===== config.mk =====
export PLATFORM = asap7
export DESIGN_NAME = nios_pio_in_cond
export DESIGN_NICKNAME = d
export VERILOG_FILES = /design/src/rtl/nios_pio_in_cond.sv
export SDC_FILE = /design/constraint.sdc
export NUM_CORES = 1
export LEC_CHECK = 0
export BUFFER_PORTS_ARGS = -buffer_cell BUFx2_ASAP7_75t_R
export CORE_MARGIN = 1.2
export CORE_UTILIZATION = 35
export CORNER = TC
export DETAILED_ROUTE_END_ITERATION = 8
export PLACE_DENSITY = 0.54
export REMOVE_ABC_BUFFERS = 1
export SLEW_MARGIN = 10
export SYNTH_ARGS = -nofsm -noshare
export SYNTH_HDL_FRONTEND = slang
export SYNTH_SLANG_ARGS = --single-unit

===== constraint.sdc =====
# times in ps, capacitances in fF
create_clock -name clk -period 310 [get_ports clk]
set_input_delay 62 -clock clk [delete_from_list [all_inputs] [get_ports clk]]
set_output_delay 62 -clock clk [all_outputs]
set_load 0.5 [all_outputs]

===== src/rtl/nios_pio_in_cond.sv =====
// Input conditioning ahead of the PIO in_port: 2-FF synchronizer, per-bit
// tick-sampled debounce, edge capture with maskable irq, Avalon-MM registers.
module nios_pio_in_cond #(
    parameter int               WIDTH          = 32,
    parameter logic [WIDTH-1:0] RESET_VALUE    = '0,
    parameter logic [15:0]      PRESCALE_RESET = 16'd999
) (
    input  logic             clk,
    input  logic             reset_n,
    input  logic [2:0]       address,
    input  logic             chipselect,
    input  logic             write_n,
    input  logic [31:0]      writedata,
    output logic [31:0]      readdata,
    output logic             irq,
    input  logic [WIDTH-1:0] pins_in,
    output logic [WIDTH-1:0] data_out
);

    localparam logic [2:0] ADDR_DATA    = 3'd0;
    localparam logic [2:0] ADDR_MASK    = 3'd1;
    localparam logic [2:0] ADDR_RISE_EN = 3'd2;
    localparam logic [2:0] ADDR_FALL_EN = 3'd3;
    localparam logic [2:0] ADDR_CAPTURE = 3'd4;
    localparam logic [2:0] ADDR_RELOAD  = 3'd5;

    logic [WIDTH-1:0] s1_reg, s2_reg;
    logic [WIDTH-1:0] stable_reg, stable_next;
    logic [WIDTH-1:0] data_out_reg;
    logic [WIDTH-1:0] mask_reg, rise_en_reg, fall_en_reg;
    logic [WIDTH-1:0] capture_reg, capture_next;
    logic [WIDTH-1:0] rise, fall, clr;
    logic [15:0]      reload_reg, count_reg;
    logic             irq_reg;
    logic [31:0]      readdata_reg, readdata_next;
    logic             tick;
    logic             wr;

    assign wr   = chipselect && !write_n;
    assign tick = (count_reg == 16'd0);

    // Metastability chain; s2_reg is the only pin-derived signal used below.
    always_ff @(posedge clk or negedge reset_n) begin
        if (!reset_n) begin
            s1_reg <= '0;
            s2_reg <= '0;
        end else begin
            s1_reg <= pins_in;
            s2_reg <= s1_reg;
        end
    end

    // A reload write only changes the next reload; the running count completes.
    always_ff @(posedge clk or negedge reset_n) begin
        if (!reset_n)
            count_reg <= PRESCALE_RESET;
        else if (tick)
            count_reg <= reload_reg;
        else
            count_reg <= count_reg - 16'd1;
    end

    generate
        for (genvar gi = 0; gi < WIDTH; gi++) begin : g_debounce
            logic [2:0] hist_reg;
            logic [2:0] hist_next;

            assign hist_next = {hist_reg[1:0], s2_reg[gi]};

            always_ff @(posedge clk or negedge reset_n) begin
                if (!reset_n)
                    hist_reg <= {3{RESET_VALUE[gi]}};
                else if (tick)
                    hist_reg <= hist_next;
            end

            // Stable flips only on a tick whose shifted history is unanimous.
            assign stable_next[gi] = !tick               ? stable_reg[gi] :
                                     (hist_next == 3'b111) ? 1'b1 :
                                     (hist_next == 3'b000) ? 1'b0 :
                                     stable_reg[gi];
        end
    endgenerate

    assign rise = stable_next & ~stable_reg;
    assign fall = ~stable_next & stable_reg;
    assign clr  = (wr && address == ADDR_CAPTURE) ? writedata[WIDTH-1:0] : '0;

    // New edges are OR'd in after the clear so a coincident edge stays set.
    assign capture_next = (capture_reg & ~clr) | (rise & rise_en_reg) | (fall & fall_en_reg);

    always_ff @(posedge clk or negedge reset_n) begin
        if (!reset_n) begin
            stable_reg   <= RESET_VALUE;
            data_out_reg <= RESET_VALUE;
            capture_reg  <= '0;
            irq_reg      <= 1'b0;
        end else begin
            stable_reg   <= stable_next;
            data_out_reg <= stable_reg;
            capture_reg  <= capture_next;
            irq_reg      <= |(capture_reg & mask_reg);
        end
    end

    always_ff @(posedge clk or negedge reset_n) begin
        if (!reset_n) begin
            mask_reg    <= '0;
            rise_en_reg <= '0;
            fall_en_reg <= '0;
            reload_reg  <= PRESCALE_RESET;
        end else if (wr) begin
            case (address)
                ADDR_MASK:    mask_reg    <= writedata[WIDTH-1:0];
                ADDR_RISE_EN: rise_en_reg <= writedata[WIDTH-1:0];
                ADDR_FALL_EN: fall_en_reg <= writedata[WIDTH-1:0];
                ADDR_RELOAD:  reload_reg  <= writedata[15:0];
                default:      ;
            endcase
        end
    end

    always_comb begin
        readdata_next = '0;
        case (address)
            ADDR_DATA:    readdata_next[WIDTH-1:0] = stable_reg;
            ADDR_MASK:    readdata_next[WIDTH-1:0] = mask_reg;
            ADDR_RISE_EN: readdata_next[WIDTH-1:0] = rise_en_reg;
            ADDR_FALL_EN: readdata_next[WIDTH-1:0] = fall_en_reg;
            ADDR_CAPTURE: readdata_next[WIDTH-1:0] = capture_reg;
            ADDR_RELOAD:  readdata_next[15:0]      = reload_reg;
            default:      ;
        endcase
    end

    always_ff @(posedge clk or negedge reset_n) begin
        if (!reset_n)
            readdata_reg <= '0;
        else
            readdata_reg <= readdata_next;
    end

    assign readdata = readdata_reg;
    assign irq      = irq_reg;
    assign data_out = data_out_reg;

endmodule


**Word-level counts from Yosys, hierarchy flattened**

Cells that the tools add are included.
W data, S select, Z words.

- Output and inout bits: 65
- Register bits: 385
- Input bits: 71

- Equality and inequality tests: 37
- Add/sub/neg operators: 1
- Reductions and logical operators: 42
- Bitwise gates (word level): 11
- Multiplexer cells: 100

Operator list:

| kind | count |
|---|---|
| $and A32 B32 Y32 | 6 |
| $eq A3 B3 Y1 const B | 34 |
| $logic_not A3 Y1 | 33 |
| $mux W1 | 96 |
| $not A32 Y32 | 3 |
| $pmux W16 S6 | 1 |
| $pmux W16 S5 | 1 |
| $or A32 B32 Y32 | 2 |
| $mux W32 | 1 |
| $reduce_or A32 Y1 | 1 |
| $logic_not A16 Y1 | 1 |
| $mux W16 | 1 |
| $sub A16 B1 Y16 const B | 1 |
| $reduce_and A2 Y1 | 4 |
| $eq A3 B2 Y1 const B | 2 |
| $eq A3 B1 Y1 const B | 1 |
| $logic_and A1 B1 Y1 | 2 |
| $logic_not A1 Y1 | 1 |

**Depth between registers and ports, before layout**

Gate-level depths: netlist of run 1.

- Depth after elaboration: 8
- Gate-level depth with buffers: 8

**Least setup slack after synthesis of run 1**

OpenSTA, ideal clock, no wires.

- Path type: flip-flop to flip-flop
- From: register count_reg[7]
- To: register g_debounce[0].hist_reg[0]
- Data required time: 284.3 ps
- Cell stages (with the launch flop): 7
- Data arrival time: 237.5 ps
- Period minus slack after synthesis: 263.3 ps
- Path buffers: 2
- Setup slack: 46.7 ps
- Path through: DFFASRHQNx1 > AND4x1 > AND2x2 > NAND3x2 > BUFx3 > BUFx3 > AOI21x1

- Longest elaborated chain between the ends: 1

Ends and longest elaborated chain:

| what | RTL line | RTL |
|---|---|---|
| from (decl) | 33 | `logic [15:0] reload_reg, count_reg;` |
| from (signal assigned) | 58 | `count_reg <= reload_reg;` |
| from (signal assigned) | 60 | `count_reg <= count_reg - 16'd1;` |
| $logic_not A16 Y1 | 40 | `assign tick = (count_reg == 16'd0);` |
| to (signal assigned) | 72 | `hist_reg <= {3{RESET_VALUE[gi]}};` |
| to (signal assigned) | 74 | `hist_reg <= hist_next;` |
| to (decl) | 65 | `logic [2:0] hist_reg;` |

No other way between the ends.
A chain may end at the register's enable or synchronous reset.

**Worst setup path in the final report of run 1**

- From: register count_reg[6]
- To: register stable_reg[30]

- Longest elaborated chain between the ends: 2

Ends and longest elaborated chain:

| what | RTL line | RTL |
|---|---|---|
| $logic_not A16 Y1 | 40 |  |
| $mux W1 | 78 | `assign stable_next[gi] = !tick ? stable_reg[gi] :` |
| via stable_next[30] | 28 | `logic [WIDTH-1:0] stable_reg, stable_next;` |
| to (signal assigned) | 99 | `stable_reg <= stable_next;` |
| to (decl) | 28 |  |

The timed path passes the listed nets, and every way through them passes these cells.

==> results of run 1 <==
[cell usage after synthesis]
| cell | count |
|---|---|
| DFFASRHQNx1_ASAP7_75t_R | 385 |
| AND2x2_ASAP7_75t_R | 61 |
| AND4x1_ASAP7_75t_R | 34 |
| BUFx6f_ASAP7_75t_R | 11 |
| AND4x2_ASAP7_75t_R | 1 |
| OA222x2_ASAP7_75t_R | 9 |
| OAI21x1_ASAP7_75t_R | 14 |
| AND5x1_ASAP7_75t_R | 33 |
| XNOR2x2_ASAP7_75t_R | 1 |
| AOI21x1_ASAP7_75t_R | 109 |
| OR4x1_ASAP7_75t_R | 37 |
| OR3x1_ASAP7_75t_R | 54 |
| BUFx2_ASAP7_75t_R | 36 |
| BUFx12f_ASAP7_75t_R | 5 |
| AO22x1_ASAP7_75t_R | 5 |
| INVx2_ASAP7_75t_R | 1 |
| NAND2x1_ASAP7_75t_R | 6 |
| NOR2x1_ASAP7_75t_R | 117 |
| OA22x2_ASAP7_75t_R | 9 |
| OR2x2_ASAP7_75t_R | 1 |
| TIEHIx1_ASAP7_75t_R | 1 |
| INVx1_ASAP7_75t_R | 194 |
| BUFx3_ASAP7_75t_R | 20 |
| OAI22x1_ASAP7_75t_R | 106 |
| AND2x4_ASAP7_75t_R | 12 |
| NAND3x2_ASAP7_75t_R | 1 |
| BUFx4f_ASAP7_75t_R | 5 |
| AND3x1_ASAP7_75t_R | 11 |
| XOR2x2_ASAP7_75t_R | 10 |
| AO21x1_ASAP7_75t_R | 192 |
| OA21x2_ASAP7_75t_R | 2 |
| AND5x2_ASAP7_75t_R | 3 |
[cells by family after synthesis]
kind of cell | Yosys count | share of synthesized area [%]
compound gates | 446 | 20.1
other cells | 1 | 0.0175
flops | 385 | 58.3
buf+inv | 272 | 6.55
simple gates | 371 | 14.4
xor+xnor | 11 | 0.704
[metrics by stage]
step | TNS, ps | area (um^2)
after detailed placement | 0 | 283
after CTS | 0 | 301
final | 0 | 302
after floorplan | -52633 | 259
after global placement | 0 | 283
after global routing | 0 | 302
[area by class of cell]
class | instances | area (um^2) | share of cell area [%]
Sequential cell | 385 | 146 | 48.4
Multi-Input combinational cell | 828 | 88.1 | 29.2
Timing Repair Buffer | 319 | 25.8 | 8.57
Tie cell | 385 | 16.8 | 5.58
Clock buffer | 34 | 8.57 | 2.84
Inverter | 195 | 8.54 | 2.83
Tap cell | 246 | 7.17 | 2.38
Clock inverter | 7 | 0.583 | 0.193
[where the power goes]
group          switching (uW)  total [uW]  internal [uW]
logic                     254         540            285
clock network             524        1110            583
registers                 213        1540           1330
[per-layer routing]
layer	vias up	track usage (%)	part of all wire, %
M1	6026	-	-
M2	9714	19.4	41
M3	783	15.6	49
M4	119	1.36	7.0
M5	0	1.52	3.1
M6	0	0	0
M7	-	0	0
[worst paths after layout]
check	cells after the start	startpoint	end	slack (ps)
setup / recovery	5	count_reg[6]	stable_reg[30]	5
hold / removal	3	reset_n	data_out[25]	12
setup reg to reg	5	count_reg[6]	stable_reg[30]	5
hold reg to reg	1	s1_reg[30]	s2_reg[30]	37
max in group asynchronous	3	reset_n	reload_reg[5]	217
min in group clk	3	writedata[31]	mask_reg[31]	12
[timing repair]
| action | 4_1_cts | 5_1_grt |
|---|---|---|
| setup buffers | 0 | 0 |
| hold buffers | 128 | 2 |
| endpoints found under the setup margin | 0 | 0 |
| gates resized for setup | 0 | 0 |
| hold endpoints to repair | 175 | 2 |
[critical path: stages (launching register included)]
cell,delay [ps]
DFFASRHQNx1_ASAP7_75t_R,73
AND4x2_ASAP7_75t_R,44
AND4x1_ASAP7_75t_R,46
BUFx24_ASAP7_75t_R,38
AND4x1_ASAP7_75t_R,45
OAI22x1_ASAP7_75t_R,13
[cells in the final DEF (no fill, tap or decap), types with 2 or more instances in the layout]
cell                       n
OR3x1_ASAP7_75t_R         54
AO21x1_ASAP7_75t_R       192
BUFx16f_ASAP7_75t_R       20
BUFx10_ASAP7_75t_R         9
OA222x2_ASAP7_75t_R        9
BUFx6f_ASAP7_75t_R        13
AOI21x1_ASAP7_75t_R      109
AND3x1_ASAP7_75t_R        11
INVx3_ASAP7_75t_R          3
AO22x1_ASAP7_75t_R         5
AND5x2_ASAP7_75t_R         3
BUFx3_ASAP7_75t_R         35
AND2x4_ASAP7_75t_R        12
DFFASRHQNx1_ASAP7_75t_R  385
TIEHIx1_ASAP7_75t_R      385
BUFx8_ASAP7_75t_R          7
OAI22x1_ASAP7_75t_R      106
OA21x2_ASAP7_75t_R         2
INVx4_ASAP7_75t_R          3
NAND2x1_ASAP7_75t_R        6
OR4x1_ASAP7_75t_R         37
OAI21x1_ASAP7_75t_R       14
OA22x2_ASAP7_75t_R         9
AND4x1_ASAP7_75t_R        34
XOR2x2_ASAP7_75t_R        10
AND2x2_ASAP7_75t_R        61
AND5x1_ASAP7_75t_R        33
INVx1_ASAP7_75t_R        194
NOR2x1_ASAP7_75t_R       117
BUFx2_ASAP7_75t_R        268
==> run summary, run 1 <==
===================================================================================
Maximum VDD drop                                                            6540 uV
M3 WL post-DR                                                               2.72 mm
Final Wtd Congestion                                                          0.544
Minimum clock period                                                         305 ps
Type of element capturing the critical path                                register
Post-Route WL                                                               5.59 mm
Clock transition at the registers of the reported paths                       18 ps
Number of input and output port buffers inserted                                135
Total power after layout                                                    3190 uW
Crit start category                                                        register
Routed WL per cell                                                          2.33 um
Synthesized area per cell                                                0.169 um^2
Largest net degree at the start of global routing                                95
Distinct cells, synth                                                            32
Setup repair after global routing missed its margin                           false
Growth of design area from synthesis to finish                                20.4%
All-Layer GR Usage                                                            7.74%
Final hold slack                                                            11.5 ps
Largest fanout on the critical path                                              94
Number of filler instances in the final layout                                 3555
Skew-Pair Late Insertion Delay                                                95 ps
Routed length on M2                                                         2.31 mm
Cell count after placement                                                     2228
Post-layout util                                                              42.7%
Antenna Cells                                                                     0
Post-route setup slack                                                      4.96 ps
Hold violation count in the final report                                          0
Arrival time worst endpoint                                                  388 ps
Worst Hold Class                                                           in2async
Width of the die                                                            29.2 um
Maximum clock rate                                                         3280 MHz
Share of final-layout standard cells stronger than drive strength 1           21.9%
Warnings, synthesis                                                               1
Count of final setup violators                                                    0
Required time of the critical path                                           393 ps
Largest register FFs                                                             64
TritonCTS Buffers                                                                23
Biggest area consumer among synthesized cells                          DFFASRHQNx1_ASAP7_75t_R
Number of synthesized register bits                                             385
Vias                                                                          16600
Via/cell ratio                                                                 6.94
Height of the die                                                           29.2 um
Global-route wire length before repair                                      8.59 mm
Core area                                                                  706 um^2
Areal power density over the cells                                     10600 nW/um^2
Number of max-cap violations                                                      0
Number of nets at the end of the flow                                          2208
Maximum clock skew at final layout                                          9.93 ps
Count of placed standard cells in the final layout, fillers left out           2399
Via count of the first global-routing pass                                    15100
Count of nets left with antenna violations after detail routing                   0
Clock Sinks                                                                     385
Remaining DRCs                                                                    0
Count of mapped cells out of synthesis                                         1486
Dpl ws                                                                      11.9 ps
Tcrit/Tclk final                                                              98.4%
Pins Over Slew Limit                                                              0
Starting DRT DRC Count                                                          437
Total congestion overflow                                                         0
Netlist Area Pre-Place                                                     251 um^2
Status                                                                 finished clean
M4 layer wire length in the routed design                                    389 um
Yosys top cell area share                                                     58.3%
IO Count                                                                        136
Max Root-Sink Buffers                                                             3
DPL Wire Length                                                             3.81 mm
Number of H-tree branching levels                                                 1
CTS Root Buffer Type                                                   BUFx8_ASAP7_75t_R
Remaining max-slew budget at the tightest pin                                 39.1%
Detailed-router iteration count before antenna repair                             4
Dominant cells by area after synthesis                                 DFFASRHQNx1_ASAP7_75t_R (58%), AO21x1_ASAP7_75t_R (6.7%), OAI22x1_ASAP7_75t_R (6.2%), AOI21x1_ASAP7_75t_R (5.1%), NOR2x1_ASAP7_75t_R (4.1%)
Clock tree from TritonCTS                                                     built
Starting density of the core                                                  35.5%
Start-to-end type of the worst setup path                                   reg2reg
Die area                                                                   850 um^2
Transition time at the pin with the least slew margin                        195 ps
Register area share after synthesis                                           58.3%
Leakage dissipation                                                        0.200 uW
Count of standard-cell rows                                                      98
===================================================================================
Note: power is estimated with default switching activity, not from simulation.
==> run 2: changes to the inputs <==
- CORE_ASPECT_RATIO: not set -> 1.5
- TNS_END_PERCENT: not set -> 20
==> run 2 against run 1 <==
Via count hardly changed. Total power decreased by 2.7%. Count of clock-buffer cells in the layout fell by 4. Flip-flop and latch count did not move. Fmax increased by 3.8%. Utilization down 0.17 points. Hold slack got worse by 4.7 ps. Highest routed layer unchanged.
==> run summary, run 2 (same netlist as run 1, synthesis figures left out) <==
===================================================================================
Detailed-router iteration count before antenna repair                             4   unchanged
Die area                                                                   853 um^2   was 850 um^2
Tcrit/Tclk final                                                              94.8%   was 98.4%
Maximum clock skew at final layout                                          9.75 ps   was 9.93 ps
Critical path, cell by cell                                            AND4x2 > AND4x2 > BUFx12 > AND4x1 > OAI22x1   was AND4x2 > AND4x1 > BUFx24 > AND4x1 > OAI22x1
Crit path launch                                                       count_reg[6]   unchanged
Post-Route WL                                                               5.60 mm   was 5.59 mm
Number of max-cap violations                                                      0   unchanged
Number of filler instances in the final layout                                 3572   was 3555
Post-CTS Setup Inserts                                                            0   unchanged
Cell count after placement                                                     2222   was 2228
Maximum clock rate                                                         3400 MHz   was 3280 MHz
Reg-to-Reg End                                                         stable_reg[2]   was stable_reg[30]
Most common cell type on the critical path                             AND4x2_ASAP7_75t_R   was AND4x1_ASAP7_75t_R
Starting density of the core                                                  35.5%   about the same
Count of nets left with antenna violations after detail routing                   0   unchanged
Start-to-end type of the worst setup path                                   reg2reg   unchanged
Largest register FFs                                                             64   unchanged
Vias                                                                          16700   was 16600
Status                                                                 finished clean   unchanged
Count of placed standard cells in the final layout, fillers left out           2383   was 2399
Minimum clock period                                                         294 ps   was 305 ps
Skew-Pair Late Insertion Delay                                                91 ps   was 95 ps
Via count of the first global-routing pass                                    15300   was 15100
Remaining max-slew budget at the tightest pin                                 50.2%   was 39.1%
Leakage dissipation                                                        0.198 uW   was 0.200 uW
Most frequent cells in the layout                                      DFFASRHQNx1_ASAP7_75t_R (385), TIEHIx1_ASAP7_75t_R (385), BUFx2_ASAP7_75t_R (265), INVx1_ASAP7_75t_R (194), AO21x1_ASAP7_75t_R (192)   was DFFASRHQNx1_ASAP7_75t_R (385), TIEHIx1_ASAP7_75t_R (385), BUFx2_ASAP7_75t_R (268), INVx1_ASAP7_75t_R (194), AO21x1_ASAP7_75t_R (192)
Transition time at the pin with the least slew margin                        159 ps   was 195 ps
Hold violation count in the final report                                          0   unchanged
Maximum VDD drop                                                            8810 uV   was 6540 uV
Routed WL per cell                                                          2.35 um   was 2.33 um
Clock tree from TritonCTS                                                     built   unchanged
Hold Startpoint                                                         pins_in[19]
CTS Root Buffer Type                                                   BUFx8_ASAP7_75t_R   unchanged
Post-layout util                                                              42.6%   was 42.7%
Multi-input gate area in the final layout                                 88.1 um^2   about the same
Share of final-layout standard cells stronger than drive strength 1           21.6%   was 21.9%
Max Root-Sink Buffers                                                             3   unchanged
Pins Over Slew Limit                                                              0   unchanged
Clock transition at the registers of the reported paths                       17 ps   was 18 ps
Number of input and output port buffers inserted                                135   unchanged
Growth of design area from synthesis to finish                                19.8%   was 20.4%
Height of the die                                                           35.2 um   was 29.2 um
Slowest CP cell                                                        DFFASRHQNx1_ASAP7_75t_R   unchanged
CP Capture Point                                                       stable_reg[2]   was stable_reg[30]
Remaining DRCs                                                                    0   unchanged
Total congestion overflow                                                         0   unchanged
Final Wtd Congestion                                                          0.551   was 0.544
Starting DRT DRC Count                                                          348   was 437
Placed cell areas                                                          283 um^2   about the same
Length in cells of the worst reg-to-reg path                                      5   unchanged
Global-route wire length before repair                                      8.55 mm   was 8.59 mm
DPL Wire Length                                                             3.87 mm   was 3.81 mm
All-Layer GR Usage                                                            7.77%   was 7.74%
Required time of the critical path                                           393 ps   about the same
Total area of sequential cells                                             146 um^2   unchanged
TritonCTS Buffers                                                                21   was 23
Count of final setup violators                                                    0   unchanged
Largest fanout on the critical path                                              68   was 94
Setup repair after global routing missed its margin                           false   unchanged
Largest net degree at the start of global routing                                75   was 95
Core area                                                                  705 um^2   was 706 um^2
Final hold slack                                                            6.79 ps   was 11.5 ps
Aggregate negative setup slack                                                 0 ps   unchanged
Count of standard-cell rows                                                     120   was 98
R2R setup slack                                                               16 ps   was 5 ps
Crit start category                                                        register   unchanged
Worst reg2reg path startpoint                                          count_reg[6]   unchanged
Worst Hold Class                                                             in2reg   was in2async
Antenna Cells                                                                     0   unchanged
IO Count                                                                        136   unchanged
Via/cell ratio                                                                 6.99   was 6.94
Max incr delay on CP                                                          73 ps   about the same
Post-route cell area                                                       300 um^2   was 302 um^2
Number of H-tree branching levels                                                 1   unchanged
Number of nets at the end of the flow                                          2205   was 2208
Clock Sinks                                                                     385   unchanged
Width of the die                                                            24.2 um   was 29.2 um
Type of element capturing the critical path                                register   unchanged
Arrival time worst endpoint                                                  377 ps   was 388 ps
Areal power density over the cells                                     10300 nW/um^2   was 10600 nW/um^2
===================================================================================
run 2: layer usage:
layer  part of all wire (%)  track usage, %  up-vias  wire, um
M4                      6.2            1.18       94       348
M3                       54            17.5      692      3030
M2                       37            17.4     9853      2080
M1                        -               -     6013         -
M7                        0               0        -         0
M5                      2.4            1.50        0       137
M6                        0               0        0         0
run 2: power breakdown:
part / total (uW) / switching, uW / internal (uW)
Sequential: 1540 / 213 / 1330
Combinational: 541 / 255 / 285
Clock: 1020 / 493 / 526
Total: 3100 / 962 / 2140
run 2: stage by stage:
step	setup WS, ps	total power, uW
after floorplan	-348	1900
after detailed placement	14.6	2080
final	16.0	3100
after global routing	5.21	3210
after global placement	20.8	2080
after CTS	11.9	3120
run 2: cell type report:
class                      instances  share of cell area (%)
clock inverter                     2                  0.0534
timing repair buffer             318                    8.56
tie                              385                    5.61
clock buffer                      30                    2.59
inverter                         195                    2.85
multi-input combinational        828                    29.4
tap                              240                    2.33
sequential                       385                    48.6
run 2: worst min-delay path by stage:
stage / to / slack (ps) / depth (start not counted)
CTS: s1_reg[18] / 0.4 / 3
global placement: s2_reg[29] / 47 / 1
floorplan: count_reg[0] / 35 / 0
global route: s1_reg[28] / 1 / 3
finish: s1_reg[19] / 7 / 3
detailed placement: s2_reg[3] / 47 / 1
run 2: what timing repair did:
| action | in CTS | in global routing |
|---|---|---|
| resized for setup | 0 | 2 |
| endpoints found under the setup margin | 0 | 2 |
| hold buffers | 125 | 4 |
| hold endpoints to repair | 172 | 4 |
run 2: worst max-delay path, delay by kind of cell (launching register included):
| kind | cells | cell delay, ps |
|---|---|---|
| flip-flops | 1 | 72 |
| AO/OA/AOI/OAI | 1 | 14 |
| AND/OR/NAND/NOR | 3 | 141 |
| buffers and inverters | 1 | 43 |
